`config.mk`:
```
export PLATFORM = asap7
export DESIGN_NAME = fifo_arbiter
export DESIGN_NICKNAME = d
export VERILOG_FILES = /design/src/rtl/fifo_arbiter_pkg.sv /design/src/rtl/fifo.sv /design/src/rtl/fifo_arbiter.sv
export SDC_FILE = /design/constraint.sdc
export NUM_CORES = 1
export LEC_CHECK = 0
export BUFFER_PORTS_ARGS = -buffer_cell BUFx4_ASAP7_75t_R
export CORE_MARGIN = 1.5
export CORE_UTILIZATION = 30
export CORNER = BC
export DETAILED_ROUTE_END_ITERATION = 6
export PLACE_DENSITY_LB_ADDON = 0.2
export SLEW_MARGIN = 15
export SYNTH_ARGS = -nofsm -noshare
export SYNTH_HDL_FRONTEND = slang
export SYNTH_SLANG_ARGS = --single-unit
```
`constraint.sdc`:
```
# times in ps, capacitances in fF
create_clock -name clk -period 220 [get_ports clk]
set_clock_uncertainty 20 [all_clocks]
set_input_delay 44 -clock clk [delete_from_list [all_inputs] [get_ports clk]]
set_output_delay 44 -clock clk [all_outputs]
set_load 2 [all_outputs]
```
`src/rtl/fifo_arbiter_pkg.sv`:
```
// Shared types and the round-robin pick helper for the fifo_arbiter slice.
package fifo_arbiter_pkg;

    localparam int DEF_NUM_REQ    = 4;
    localparam int DEF_DATA_WIDTH = 16;
    localparam int DEF_ADDR_WIDTH = 3;
    localparam int MAX_REQ        = 8;
    localparam int IDX_W          = 3;

    typedef logic [DEF_ADDR_WIDTH:0] count_t;

    typedef struct packed {
        logic             valid;
        logic [IDX_W-1:0] idx;
    } pick_t;

    // First set bit of req scanning upward from ptr, wrapping modulo n (n <= MAX_REQ).
    function automatic pick_t rr_pick(input logic [MAX_REQ-1:0] req,
                                      input logic [IDX_W-1:0]   ptr,
                                      input int                 n);
        pick_t p;
        int    idx;
        p = '0;
        for (int k = 0; k < MAX_REQ; k++) begin
            idx = (int'(ptr) + k) % n;
            if (k < n && !p.valid && req[idx[IDX_W-1:0]]) begin
                p.valid = 1'b1;
                p.idx   = idx[IDX_W-1:0];
            end
        end
        return p;
    endfunction

endpackage

```
`src/rtl/fifo.sv`:
```
// Show-ahead synchronous FIFO: r_data presents the head word while not empty.
module fifo #(
    parameter int DATA_WIDTH = 16,
    parameter int ADDR_WIDTH = 3
) (
    input  logic                  clk,
    input  logic                  reset,
    input  logic                  wr,
    input  logic [DATA_WIDTH-1:0] w_data,
    input  logic                  rd,
    output logic [DATA_WIDTH-1:0] r_data,
    output logic                  full,
    output logic                  empty
);

    localparam int DEPTH = 2**ADDR_WIDTH;

    logic [DATA_WIDTH-1:0] r_mem [DEPTH];
    logic [ADDR_WIDTH:0]   r_wr_ptr;
    logic [ADDR_WIDTH:0]   r_rd_ptr;

    always_ff @(posedge clk) begin
        if (wr) begin
            r_mem[r_wr_ptr[ADDR_WIDTH-1:0]] <= w_data;
        end
    end

    always_ff @(posedge clk or posedge reset) begin
        if (reset) begin
            r_wr_ptr <= '0;
            r_rd_ptr <= '0;
        end else begin
            if (wr) r_wr_ptr <= r_wr_ptr + 1'b1;
            if (rd) r_rd_ptr <= r_rd_ptr + 1'b1;
        end
    end

    // Extra pointer bit separates the wrapped-full case from empty.
    assign r_data = r_mem[r_rd_ptr[ADDR_WIDTH-1:0]];
    assign empty  = (r_wr_ptr == r_rd_ptr);
    assign full   = (r_wr_ptr[ADDR_WIDTH] != r_rd_ptr[ADDR_WIDTH]) &&
                    (r_wr_ptr[ADDR_WIDTH-1:0] == r_rd_ptr[ADDR_WIDTH-1:0]);

endmodule

```
`src/rtl/fifo_arbiter.sv`:
```
// Round-robin write arbiter in front of one shared fifo; guards against
// overflow/underflow using its own occupancy count.
module fifo_arbiter
    import fifo_arbiter_pkg::*;
#(
    parameter int NUM_REQ    = DEF_NUM_REQ,
    parameter int DATA_WIDTH = DEF_DATA_WIDTH,
    parameter int ADDR_WIDTH = DEF_ADDR_WIDTH
) (
    input  logic                          clk,
    input  logic                          reset_n,
    input  logic [NUM_REQ-1:0]            req,
    input  logic [NUM_REQ*DATA_WIDTH-1:0] req_data,
    output logic [NUM_REQ-1:0]            gnt,
    input  logic                          rd,
    output logic [DATA_WIDTH-1:0]         r_data,
    output logic                          empty,
    output logic                          full,
    output logic [ADDR_WIDTH:0]           count,
    output logic                          err_underflow
);

    localparam int                  DEPTH   = 2**ADDR_WIDTH;
    localparam logic [ADDR_WIDTH:0] DEPTH_C = (ADDR_WIDTH+1)'(DEPTH);

    logic [ADDR_WIDTH:0]   r_count;
    logic                  r_err;
    logic [IDX_W-1:0]      r_rr_ptr;

    logic [MAX_REQ-1:0]    w_req_ext;
    pick_t                 w_pick;
    logic                  w_rd_ok;
    logic                  w_wr_ok;
    logic                  w_wr;
    logic [IDX_W-1:0]      w_ptr_next;
    logic [DATA_WIDTH-1:0] w_data;
    logic                  w_reset;
    logic                  w_fifo_full;
    logic                  w_fifo_empty;

    assign w_req_ext = MAX_REQ'(req);
    assign w_pick    = rr_pick(w_req_ext, r_rr_ptr, NUM_REQ);

    assign empty   = (r_count == '0);
    assign full    = (r_count == DEPTH_C);
    assign w_rd_ok = rd & ~empty;
    // A same-cycle pop frees the slot the write needs.
    assign w_wr_ok = ~full | w_rd_ok;
    assign w_wr    = reset_n & w_wr_ok & w_pick.valid;

    generate
        for (genvar gi = 0; gi < NUM_REQ; gi++) begin : g_gnt
            assign gnt[gi] = w_wr && (w_pick.idx == IDX_W'(gi));
        end
    endgenerate

    assign w_data     = req_data[w_pick.idx*DATA_WIDTH +: DATA_WIDTH];
    assign w_ptr_next = (w_pick.idx == IDX_W'(NUM_REQ-1)) ? '0 : w_pick.idx + 1'b1;

    always_ff @(posedge clk or negedge reset_n) begin
        if (!reset_n) begin
            r_count  <= '0;
            r_err    <= 1'b0;
            r_rr_ptr <= '0;
        end else begin
            if (w_wr) r_rr_ptr <= w_ptr_next;
            if (rd & empty) r_err <= 1'b1;
            case ({w_wr, w_rd_ok})
                2'b10:   r_count <= r_count + 1'b1;
                2'b01:   r_count <= r_count - 1'b1;
                default: r_count <= r_count;
            endcase
        end
    end

    assign count         = r_count;
    assign err_underflow = r_err;
    assign w_reset       = ~reset_n;

    fifo #(
        .DATA_WIDTH(DATA_WIDTH),
        .ADDR_WIDTH(ADDR_WIDTH)
    ) u_fifo (
        .clk    (clk),
        .reset  (w_reset),
        .wr     (w_wr),
        .w_data (w_data),
        .rd     (w_rd_ok),
        .r_data (r_data),
        .full   (w_fifo_full),
        .empty  (w_fifo_empty)
    );

    a_gnt_onehot0: assert property (@(posedge clk) disable iff (!reset_n) $onehot0(gnt));
    a_count_range: assert property (@(posedge clk) disable iff (!reset_n) r_count <= DEPTH_C);
    a_full_match:  assert property (@(posedge clk) disable iff (!reset_n) w_fifo_full == full);
    a_empty_match: assert property (@(posedge clk) disable iff (!reset_n) w_fifo_empty == empty);

endmodule

```
==> metrics.cfg, run 1 <==
[place]
dp_hpwl_um = 2280
port_buffers = 97
place_congestion = 0.528
dp_slack_ps = -35.9
post_dp_cell_area_um2 = 151

[sta]
worstMarginPinSlew_ps = 54.0
hold_violations = 0
drv_slew = 0
period_share = 1.39
fmax_ghz = 3.27
maxSlewHeadroom = 0.831
hold-worst-slack_ps = 8.73
worst_slack_ps = -85.5
setup_viol = 158
rsz0062_at_grt = true
tns_ps = -3435
period_needed_ps = 305

[setup_path]
cp-start-kind = register
crit_chain = BUFx6f -> BUFx12f -> NAND2x1 -> OA211x2 -> OR3x1 -> OA21x2 -> BUFx6f
path_class = reg2out
worst-path-max-fanout = 8
cp.arrival_ps = 241
r2r_cells = 7
crit_slowest_cell = DFFASRHQNx1
required_ps = 156
end_kind = output pin
crit_top_cell = BUFx6f
r2r_setup_slack_ps = -21
cp_num_buf_inv = 3
reg2reg_to = u_fifo.r_mem[0][5]
cp_top_family = buffers and inverters
slowest_delay_ps = 45
worstReg2RegStart = count[2]

[power]
swShare = 0.370
ir_worst_vdd_uv = 9690
switchingPower_mw = 3.21
pwr-share-clk = 0.125
powerDensity_mw_per_mm2 = 51200
leakage_nw = 102
seqPwrFrac = 0.277
p_int_mw = 5.46
combPwrFrac = 0.598

[outcome]
status = finished, violations left
violations = negative setup slack

[cts]
cts_buffers = 17
clockBufferDepth = 2
cts_root_buf = BUFx4
clock_latency_ps = 64
cts_tree = built
cts.sinks = 141
htree_levels = 4
clkTransAtPathRegs_ps = 13

[grt]
overflow = 0
grt_start_max_net_pins = 25
grt_first_pass_wirelength_um = 4750
grtUsageTotal = 0.0661
grt_pass1_vias = 8098

[routing]
vias_per_cell = 7.04
drc = 0
wl_um = 3260
drt_pass1_iterations = 4
dr.first_iter.drc_count = 120
drtAntennaViolNets = 0
vias = 8714
wl_per_cell_um = 2.63

[die]
die_y_um = 24.1
die_area_um2 = 581
start_util = 0.305
die_w_um = 24.1
core_um2 = 438
ios = 98
core.rowCount = 77

[synth]
synth.ff_latch_count = 141
netlist_area_um2 = 134
synthTopCellsByArea = DFFHQNx1, AO31x2, NOR2x1
yosysTopAreaCell = DFFHQNx1
yosysWarnings = 1
async_flop_share = 0.0922
synthFlopType = DFFHQNx1
yosysSeqAreaShare = 0.316
ys_types = 33
synth_top_area_frac = 0.279
syn_inst = 874
syn_area_per_cell_um2 = 0.153
synth_common_cells = AO31x2, DFFHQNx1, NOR2x1, OA211x2, INVx1

[layout]
fin_nets = 1143
postLayoutCellArea_um2 = 169
layout-drive-gt1-share = 0.615
fin_util = 0.387
area_delta_synth_final_pct = 26.8
n_antenna_cell = 0

[job]
maxCapViolations = 0

[hold_path]
hold_class = in2async

==> logic make-up after synthesis <==
kind of cell | after synthesis | synth area share
compound gates | 311 | 0.405
simple gates | 240 | 0.162
buf+inv | 173 | 0.107
flops | 141 | 0.316
xor+xnor | 7 | 0.00840
fa+ha+maj | 1 | 0.00153
other cells | 1 | 0.000327
==> placed cells by master, fill, tap and decap left out, types with 2 or more instances in the layout <==
| master | netlist | layout |
|---|---|---|
| NOR2x2 | 8 | 53 |
| INVx1 | 65 | 60 |
| AO211x2 | 32 | 32 |
| AND2x2 | 2 | 2 |
| NOR2x1 | 125 | 80 |
| OR3x1 | 18 | 18 |
| AND4x2 | 1 | 6 |
| DFFHQNx1 | 128 | 128 |
| DFFASRHQNx1 | 13 | 13 |
| INVx3 | 0 | 5 |
| TIEHIx1 | 1 | 13 |
| BUFx4 | 0 | 73 |
| NAND2x1 | 51 | 48 |
| NAND2x2 | 0 | 3 |
| AO31x2 | 128 | 128 |
| AND3x1 | 7 | 5 |
| BUFx10 | 0 | 16 |
| OAI21x1 | 20 | 20 |
| BUFx6f | 14 | 77 |
| BUFx2 | 43 | 5 |
| AO21x1 | 25 | 24 |
| BUFx24 | 0 | 2 |
| XNOR2x2 | 7 | 7 |
| INVx5 | 0 | 5 |
| BUFx4f | 24 | 16 |
| OR2x2 | 18 | 18 |
| BUFx12f | 6 | 18 |
| BUFx3 | 21 | 88 |
| AND4x1 | 7 | 2 |
| OA211x2 | 83 | 83 |
| OA21x2 | 19 | 19 |
| INVx4 | 0 | 2 |
==> metal layers <==
layer / global-route usage / routed length (µm) / vias up
M1: - / - / 3443
M2: 0.154 / 1410 / 4943
M3: 0.126 / 1550 / 281
M4: 0.0316 / 259 / 47
M5: 0.0120 / 48 / 0
M6: 0 / 0 / 0
M7: 0 / 0 / -
==> repair_timing <==
item	CTS	global route
resized for setup	134	50
setup buffers	36	24
gates cloned	11	5
pin swaps	127	66
setup endpoints to repair	157	158
hold endpoints to repair	15	1
hold buffers	3	1
==> layout make-up <==
type	instances	area, µm²
Inverter	65	3.09
Tap cell	154	4.49
Timing Repair Buffer	274	33.0
Clock buffer	23	4.83
Multi-Input combinational cell	559	80.1
Tie cell	13	0.569
Fill cell	1980	268
Sequential cell	141	42.3
Clock inverter	9	1.05
==> how the worst max path moves through the flow <==
stage                             from  cells past startpoint                 end
floorplan                     count[0]                      9            count[2]
global placement                req[2]                      7  u_fifo.r_mem[6][7]
detailed placement              req[2]                      7  u_fifo.r_mem[6][7]
CTS                 u_fifo.r_rd_ptr[0]                      7           r_data[2]
global route        u_fifo.r_rd_ptr[0]                      7           r_data[4]
finish              u_fifo.r_rd_ptr[0]                      7           r_data[4]
==> power groups by stage <==
stage | registers, mW | logic [mW] | clock network (mW)
detailed placement | 2.43 | 4.54 | 0
finish | 2.40 | 5.19 | 1.08
CTS | 2.40 | 5.11 | 1.10
global placement | 2.44 | 4.52 | 0
global route | 2.43 | 5.41 | 1.13
floorplan | 2.39 | 3.90 | 0
==> stage by stage <==
stage	cells	total power, mW
4_1_cts	1218	8.61
2_1_floorplan	886	6.29
3_5_place_dp	1137	6.97
6_report	1238	8.67
5_1_grt	1238	8.97
3_3_place_gp	1137	6.95
==> flip-flops by register name, summed over array words and instances (netlist names) <==
name / count
err_underflow: 1
count: 4
u_fifo.r_rd_ptr: 3
u_fifo.r_mem: 128
u_fifo.r_wr_ptr: 3
r_rr_ptr: 2
==> worst reg2reg max path, stage delays in order, from the launching register on <==
cell and delay [ps]:
DFFASRHQNx1 46, NAND3x1 20, OA211x2 27, BUFx6f 15
AND4x2 37, BUFx12f 18, BUFx6f 34, AO31x2 14
(Power assumes the default switching activity.)
==> run 2: changes to the inputs <==
Clock period 220 ps to 297 ps, I/O delays scaled along.
==> metrics.cfg, run 2 (synthesis gave the netlist of run 1 again) <==
[outcome]
status = finished, violations left
violations = negative setup slack

[die]
die_y_um = 24.1
die_area_um2 = 581
core_um2 = 438
ios = 98
die_w_um = 24.1
start_util = 0.305
core.rowCount = 77

[cts]
clockBufferDepth = 2
cts_root_buf = BUFx4
clock_latency_ps = 64
htree_levels = 4
cts.sinks = 141
clkTransAtPathRegs_ps = 12
cts_tree = built
cts_buffers = 17

[job]
maxCapViolations = 0

[setup_path]
worstReg2RegStart = r_rr_ptr[1]
cp.arrival_ps = 238
slowest_delay_ps = 42
required_ps = 218
startpoint = u_fifo.r_rd_ptr[0]
crit_chain = BUFx6f -> BUFx24 -> NAND2x1 -> OA211x2 -> OR3x1 -> OA21x2 -> BUFx6f
crit_top_cell = BUFx6f
path_class = reg2out
end_kind = output pin
cp-start-kind = register
worst-path-max-fanout = 9
cp_num_buf_inv = 3
crit_slowest_cell = DFFASRHQNx1
cp_top_family = buffers and inverters

[routing]
wl_um = 3330
drc = 0
drt_pass1_iterations = 3
dr.first_iter.drc_count = 144
vias = 8537
vias_per_cell = 7.49
wl_per_cell_um = 2.92
drtAntennaViolNets = 0

[place]
place_congestion = 0.548
dp_hpwl_um = 2170
dp_slack_ps = 12.0
port_buffers = 97

[layout]
fin_util = 0.350
fin_nets = 1048
nFillCells = 1982
final_cell_mix = AO31x2, DFFHQNx1, NOR2x1
largest_reg_flops = 128
layout-drive-gt1-share = 0.519
area_delta_synth_final_pct = 14.8
n_antenna_cell = 0

[hold_path]
hold_start = rd
hold_class = in2reg

[sta]
setup_viol = 17
hold_violations = 0
maxSlewHeadroom = 0.805
worst_slack_ps = -20.5
fmax_ghz = 3.15
drv_slew = 0
rsz0062_at_grt = true
tns_ps = -250
worstMarginPinSlew_ps = 62.5
hold-worst-slack_ps = 7.88
period_needed_ps = 317
period_share = 1.07

[grt]
grt_first_pass_wirelength_um = 4820
grtUsageTotal = 0.0681
grt_start_max_net_pins = 23
grt_pass1_vias = 7731
overflow = 0

[power]
powerDensity_mw_per_mm2 = 38600
ir_worst_vdd_uv = 8090
leakage_nw = 84.6

==> run 2: layer usage <==
layer	vias to the layer above	GRT usage	routed length, µm
M7	-	0	0
M6	0	0	0
M5	0	0.0103	39
M4	38	0.0334	292
M3	334	0.120	1450
M2	4915	0.172	1550
M1	3250	-	-
==> run 2: report_power, final <==
| group | switching [mW] | internal [mW] | total (mW) |
|---|---|---|---|
| Sequential | 0.322 | 1.42 | 1.74 |
| Clock | 0.292 | 0.455 | 0.747 |
| Combinational | 1.61 | 1.82 | 3.43 |
| Total | 2.22 | 3.70 | 5.92 |
==> run 2: through the flow <==
stage	total power, mW	area, µm²	std cells
after global placement	4.87	143	1077
after detailed placement	4.88	143	1077
after global routing	6.13	153	1140
after CTS	5.91	153	1138
after floorplan	4.46	134	886
final	5.92	153	1140
==> run 2: area by class of cell <==
class / instances / area (µm²) / share of cell area
clock buffer: 26 / 4.88 / 0.0318
clock inverter: 3 / 0.248 / 0.00162
inverter: 65 / 2.90 / 0.0189
multi-input combinational: 559 / 77.2 / 0.503
sequential: 141 / 42.3 / 0.276
tap: 154 / 4.49 / 0.0293
tie: 13 / 0.569 / 0.00371
timing repair buffer: 179 / 20.8 / 0.136
==> run 2: path summary, 6_finish.rpt <==
check | end | slack, ps | cells after the start
hold / removal | err_underflow | 8 | 3
min in group asynchronous | count[3] | 10 | 4
setup / recovery | r_data[4] | -20 | 7
max in group asynchronous | u_fifo.r_rd_ptr[2] | 222 | 4
setup reg to reg | u_fifo.r_mem[3][3] | 39 | 8
hold reg to reg | u_fifo.r_mem[6][9] | 26 | 2
==> run 2: repair_timing <==
item                                    in CTS  in global routing
endpoints found under the hold margin       14                  0
resized for setup                           41                 11
pin swaps                                   10                  8
endpoints found under the setup margin      20                 20
setup buffers                               19                  1
hold buffers                                 4                  0
cloned                                       9                  1
==> run 2: worst min-delay path, cell delays in order <==
cell	delay, ps
BUFx2	11
BUFx4	19
AO21x1	15
==> run 3: changes to the inputs <==
Settings changed: ABC_AREA from default to 1.
==> metrics.cfg, run 3 <==
[setup_path]
path_class = reg2out
cp.arrival_ps = 282
worstReg2RegStart = r_rr_ptr[0]
r2r_setup_slack_ps = -17
worst-path-max-fanout = 5
reg2reg_to = u_fifo.r_mem[0][7]
end_kind = output pin
cp-start-kind = register
r2r_cells = 16
slowest_delay_ps = 42
required_ps = 218
crit_slowest_cell = DFFASRHQNx1
crit_chain = BUFx6f -> BUFx6f -> XOR2x2 -> OAI21x1 -> NAND2x1 -> NOR2x1 -> OAI21x1 -> AND2x2 -> AND2x2 -> BUFx4f

[synth]
syn_inst = 1020
synth.most_common_cell = NAND2x1
netlist_area_um2 = 127
synth.ff_latch_count = 141
yosysTopAreaCell = DFFHQNx1
synth_common_cells = NAND2x1, OAI21x1, DFFHQNx1, INVx1, AOI21x1
async_flop_share = 0.0922
synthTopCellsByArea = DFFHQNx1, NAND2x1, OAI21x1
yosysWarnings = 1
syn_area_per_cell_um2 = 0.124
ys_types = 32
synth_top_area_frac = 0.294
synthFlopType = DFFHQNx1
yosysSeqAreaShare = 0.333

[sta]
tns_ps = -2046
worstMarginPinSlew_ps = 56.3
rsz0062_at_grt = true
worst_slack_ps = -64.4
drv_slew = 0
period_needed_ps = 361
setup_viol = 148
maxSlewHeadroom = 0.824
period_share = 1.22
fmax_ghz = 2.77
hold_violations = 0

[power]
p_total_mw = 7.47
switchingPower_mw = 3.29
combPwrFrac = 0.695
p_int_mw = 4.18
leakage_nw = 119
powerDensity_mw_per_mm2 = 43700
swShare = 0.441
pwr-share-clk = 0.111
ir_worst_vdd_uv = 9870
seqPwrFrac = 0.194

[hold_path]
hold_start = rd
hold_class = in2reg
worstHoldPathCells = 3
min_delay_worst_endpoint = err_underflow

[cts]
clock_latency_ps = 64
cts_tree = built
clkTransAtPathRegs_ps = 12
cts.sinks = 141
cts_root_buf = BUFx4
htree_levels = 4
cts_buffers = 17
clockBufferDepth = 2

[place]
port_buffers = 97
dp_hpwl_um = 2560
place_congestion = 0.552
dp_slack_ps = -20.9

[routing]
drt_pass1_iterations = 6
wl_um = 3630
drtAntennaViolNets = 0
drc = 0
wl_per_cell_um = 2.51
vias = 9666
vias_per_cell = 6.67
dr.first_iter.drc_count = 125

[die]
die_area_um2 = 556
core.rowCount = 75
start_util = 0.306
ios = 98
die_y_um = 23.6
core_um2 = 416
die_w_um = 23.6

[layout]
final_cell_mix = NAND2x1, OAI21x1, DFFHQNx1
layout-drive-gt1-share = 0.389
n_antenna_cell = 0
largest_reg_flops = 128
final_common_cell = NAND2x1
fin_nets = 1359
area_delta_synth_final_pct = 34.8

[grt]
grtUsageTotal = 0.0795
grt_start_max_net_pins = 18
grt_first_pass_wirelength_um = 5370
overflow = 0
grt_pass1_vias = 8822

[job]
maxCapViolations = 0

[outcome]
status = finished, violations left
violations = negative setup slack

## run 3: per-layer routing
| metal | GRT usage | routed length, µm |
|---|---|---|
| M4 | 0.0261 | 302 |
| M7 | 0 | 0 |
| M5 | 0.0159 | 59 |
| M2 | 0.190 | 1520 |
| M6 | 0 | 0 |
| M3 | 0.156 | 1750 |
## run 3: final cells by class
class,count,area [µm²]
well taps,150,4.37
clock buffers,25,5.37
fillers,2057,244
tie cells,13,0.569
clock inverters,6,0.467
flip-flops and latches,141,42.3
repair buffers,284,34.2
multi-input cells,702,77.8
repair inverters,1,0.102
inverters,127,5.96
## run 3: what timing repair did
action                                 CTS  global route
hold buffers                             3             0
setup buffers                           25            16
cloned                                  12             1
setup endpoints to repair              148           149
resized for setup                      116            17
pin swaps                               32            31
endpoints found under the hold margin   14             0
## run 3: kinds of logic (layout without fill, tap and decap cells)
family,after synthesis,count (layout),synth area share
simple gates,393,393,0.302
compound gates,298,298,0.274
buf+inv,176,443,0.0769
flops,141,141,0.333
xor+xnor,10,10,0.0126
fa+ha+maj,1,1,0.00161
other cells,1,13,0.000345
## run 3: worst max path at each step
stage,from,end,slack (ps),cells past startpoint
after global placement,req[2],u_fifo.r_mem[0][1],-19,13
final,r_rr_ptr[0],gnt[0],-64,10
after detailed placement,req[2],u_fifo.r_mem[0][7],-21,13
after global routing,r_rr_ptr[0],gnt[0],-74,10
after CTS,r_rr_ptr[0],gnt[0],-69,10
after floorplan,r_rr_ptr[0],gnt[1],-23,10
## run 3: power by group through the flow
stage	logic [mW]	clock network (mW)	registers, mW
CTS	5.11	0.837	1.45
floorplan	3.29	0	1.46
finish	5.20	0.829	1.45
global placement	4.70	0	1.48
detailed placement	4.70	0	1.48
global route	5.42	0.859	1.46
## run 3: through the flow
| step | hold slack (ps) | cell area (µm²) | cells | util |
|---|---|---|---|---|
| floorplan | 21.6 | 131 | 1032 | - |
| global placement | 23.2 | 156 | 1365 | 0.376 |
| detailed placement | 23.6 | 156 | 1365 | 0.376 |
| CTS | 1.57 | 169 | 1435 | 0.407 |
| global route | 2.83 | 171 | 1449 | 0.412 |
| finish | 5.03 | 171 | 1449 | 0.412 |
## run 3: worst max-delay path, delay by kind of cell (launching register included)
kind / cells / cell delay, ps
compound gates: 2 / 32
xor+xnor: 1 / 30
buf+inv: 3 / 44
flops: 1 / 42
simple gates: 4 / 67
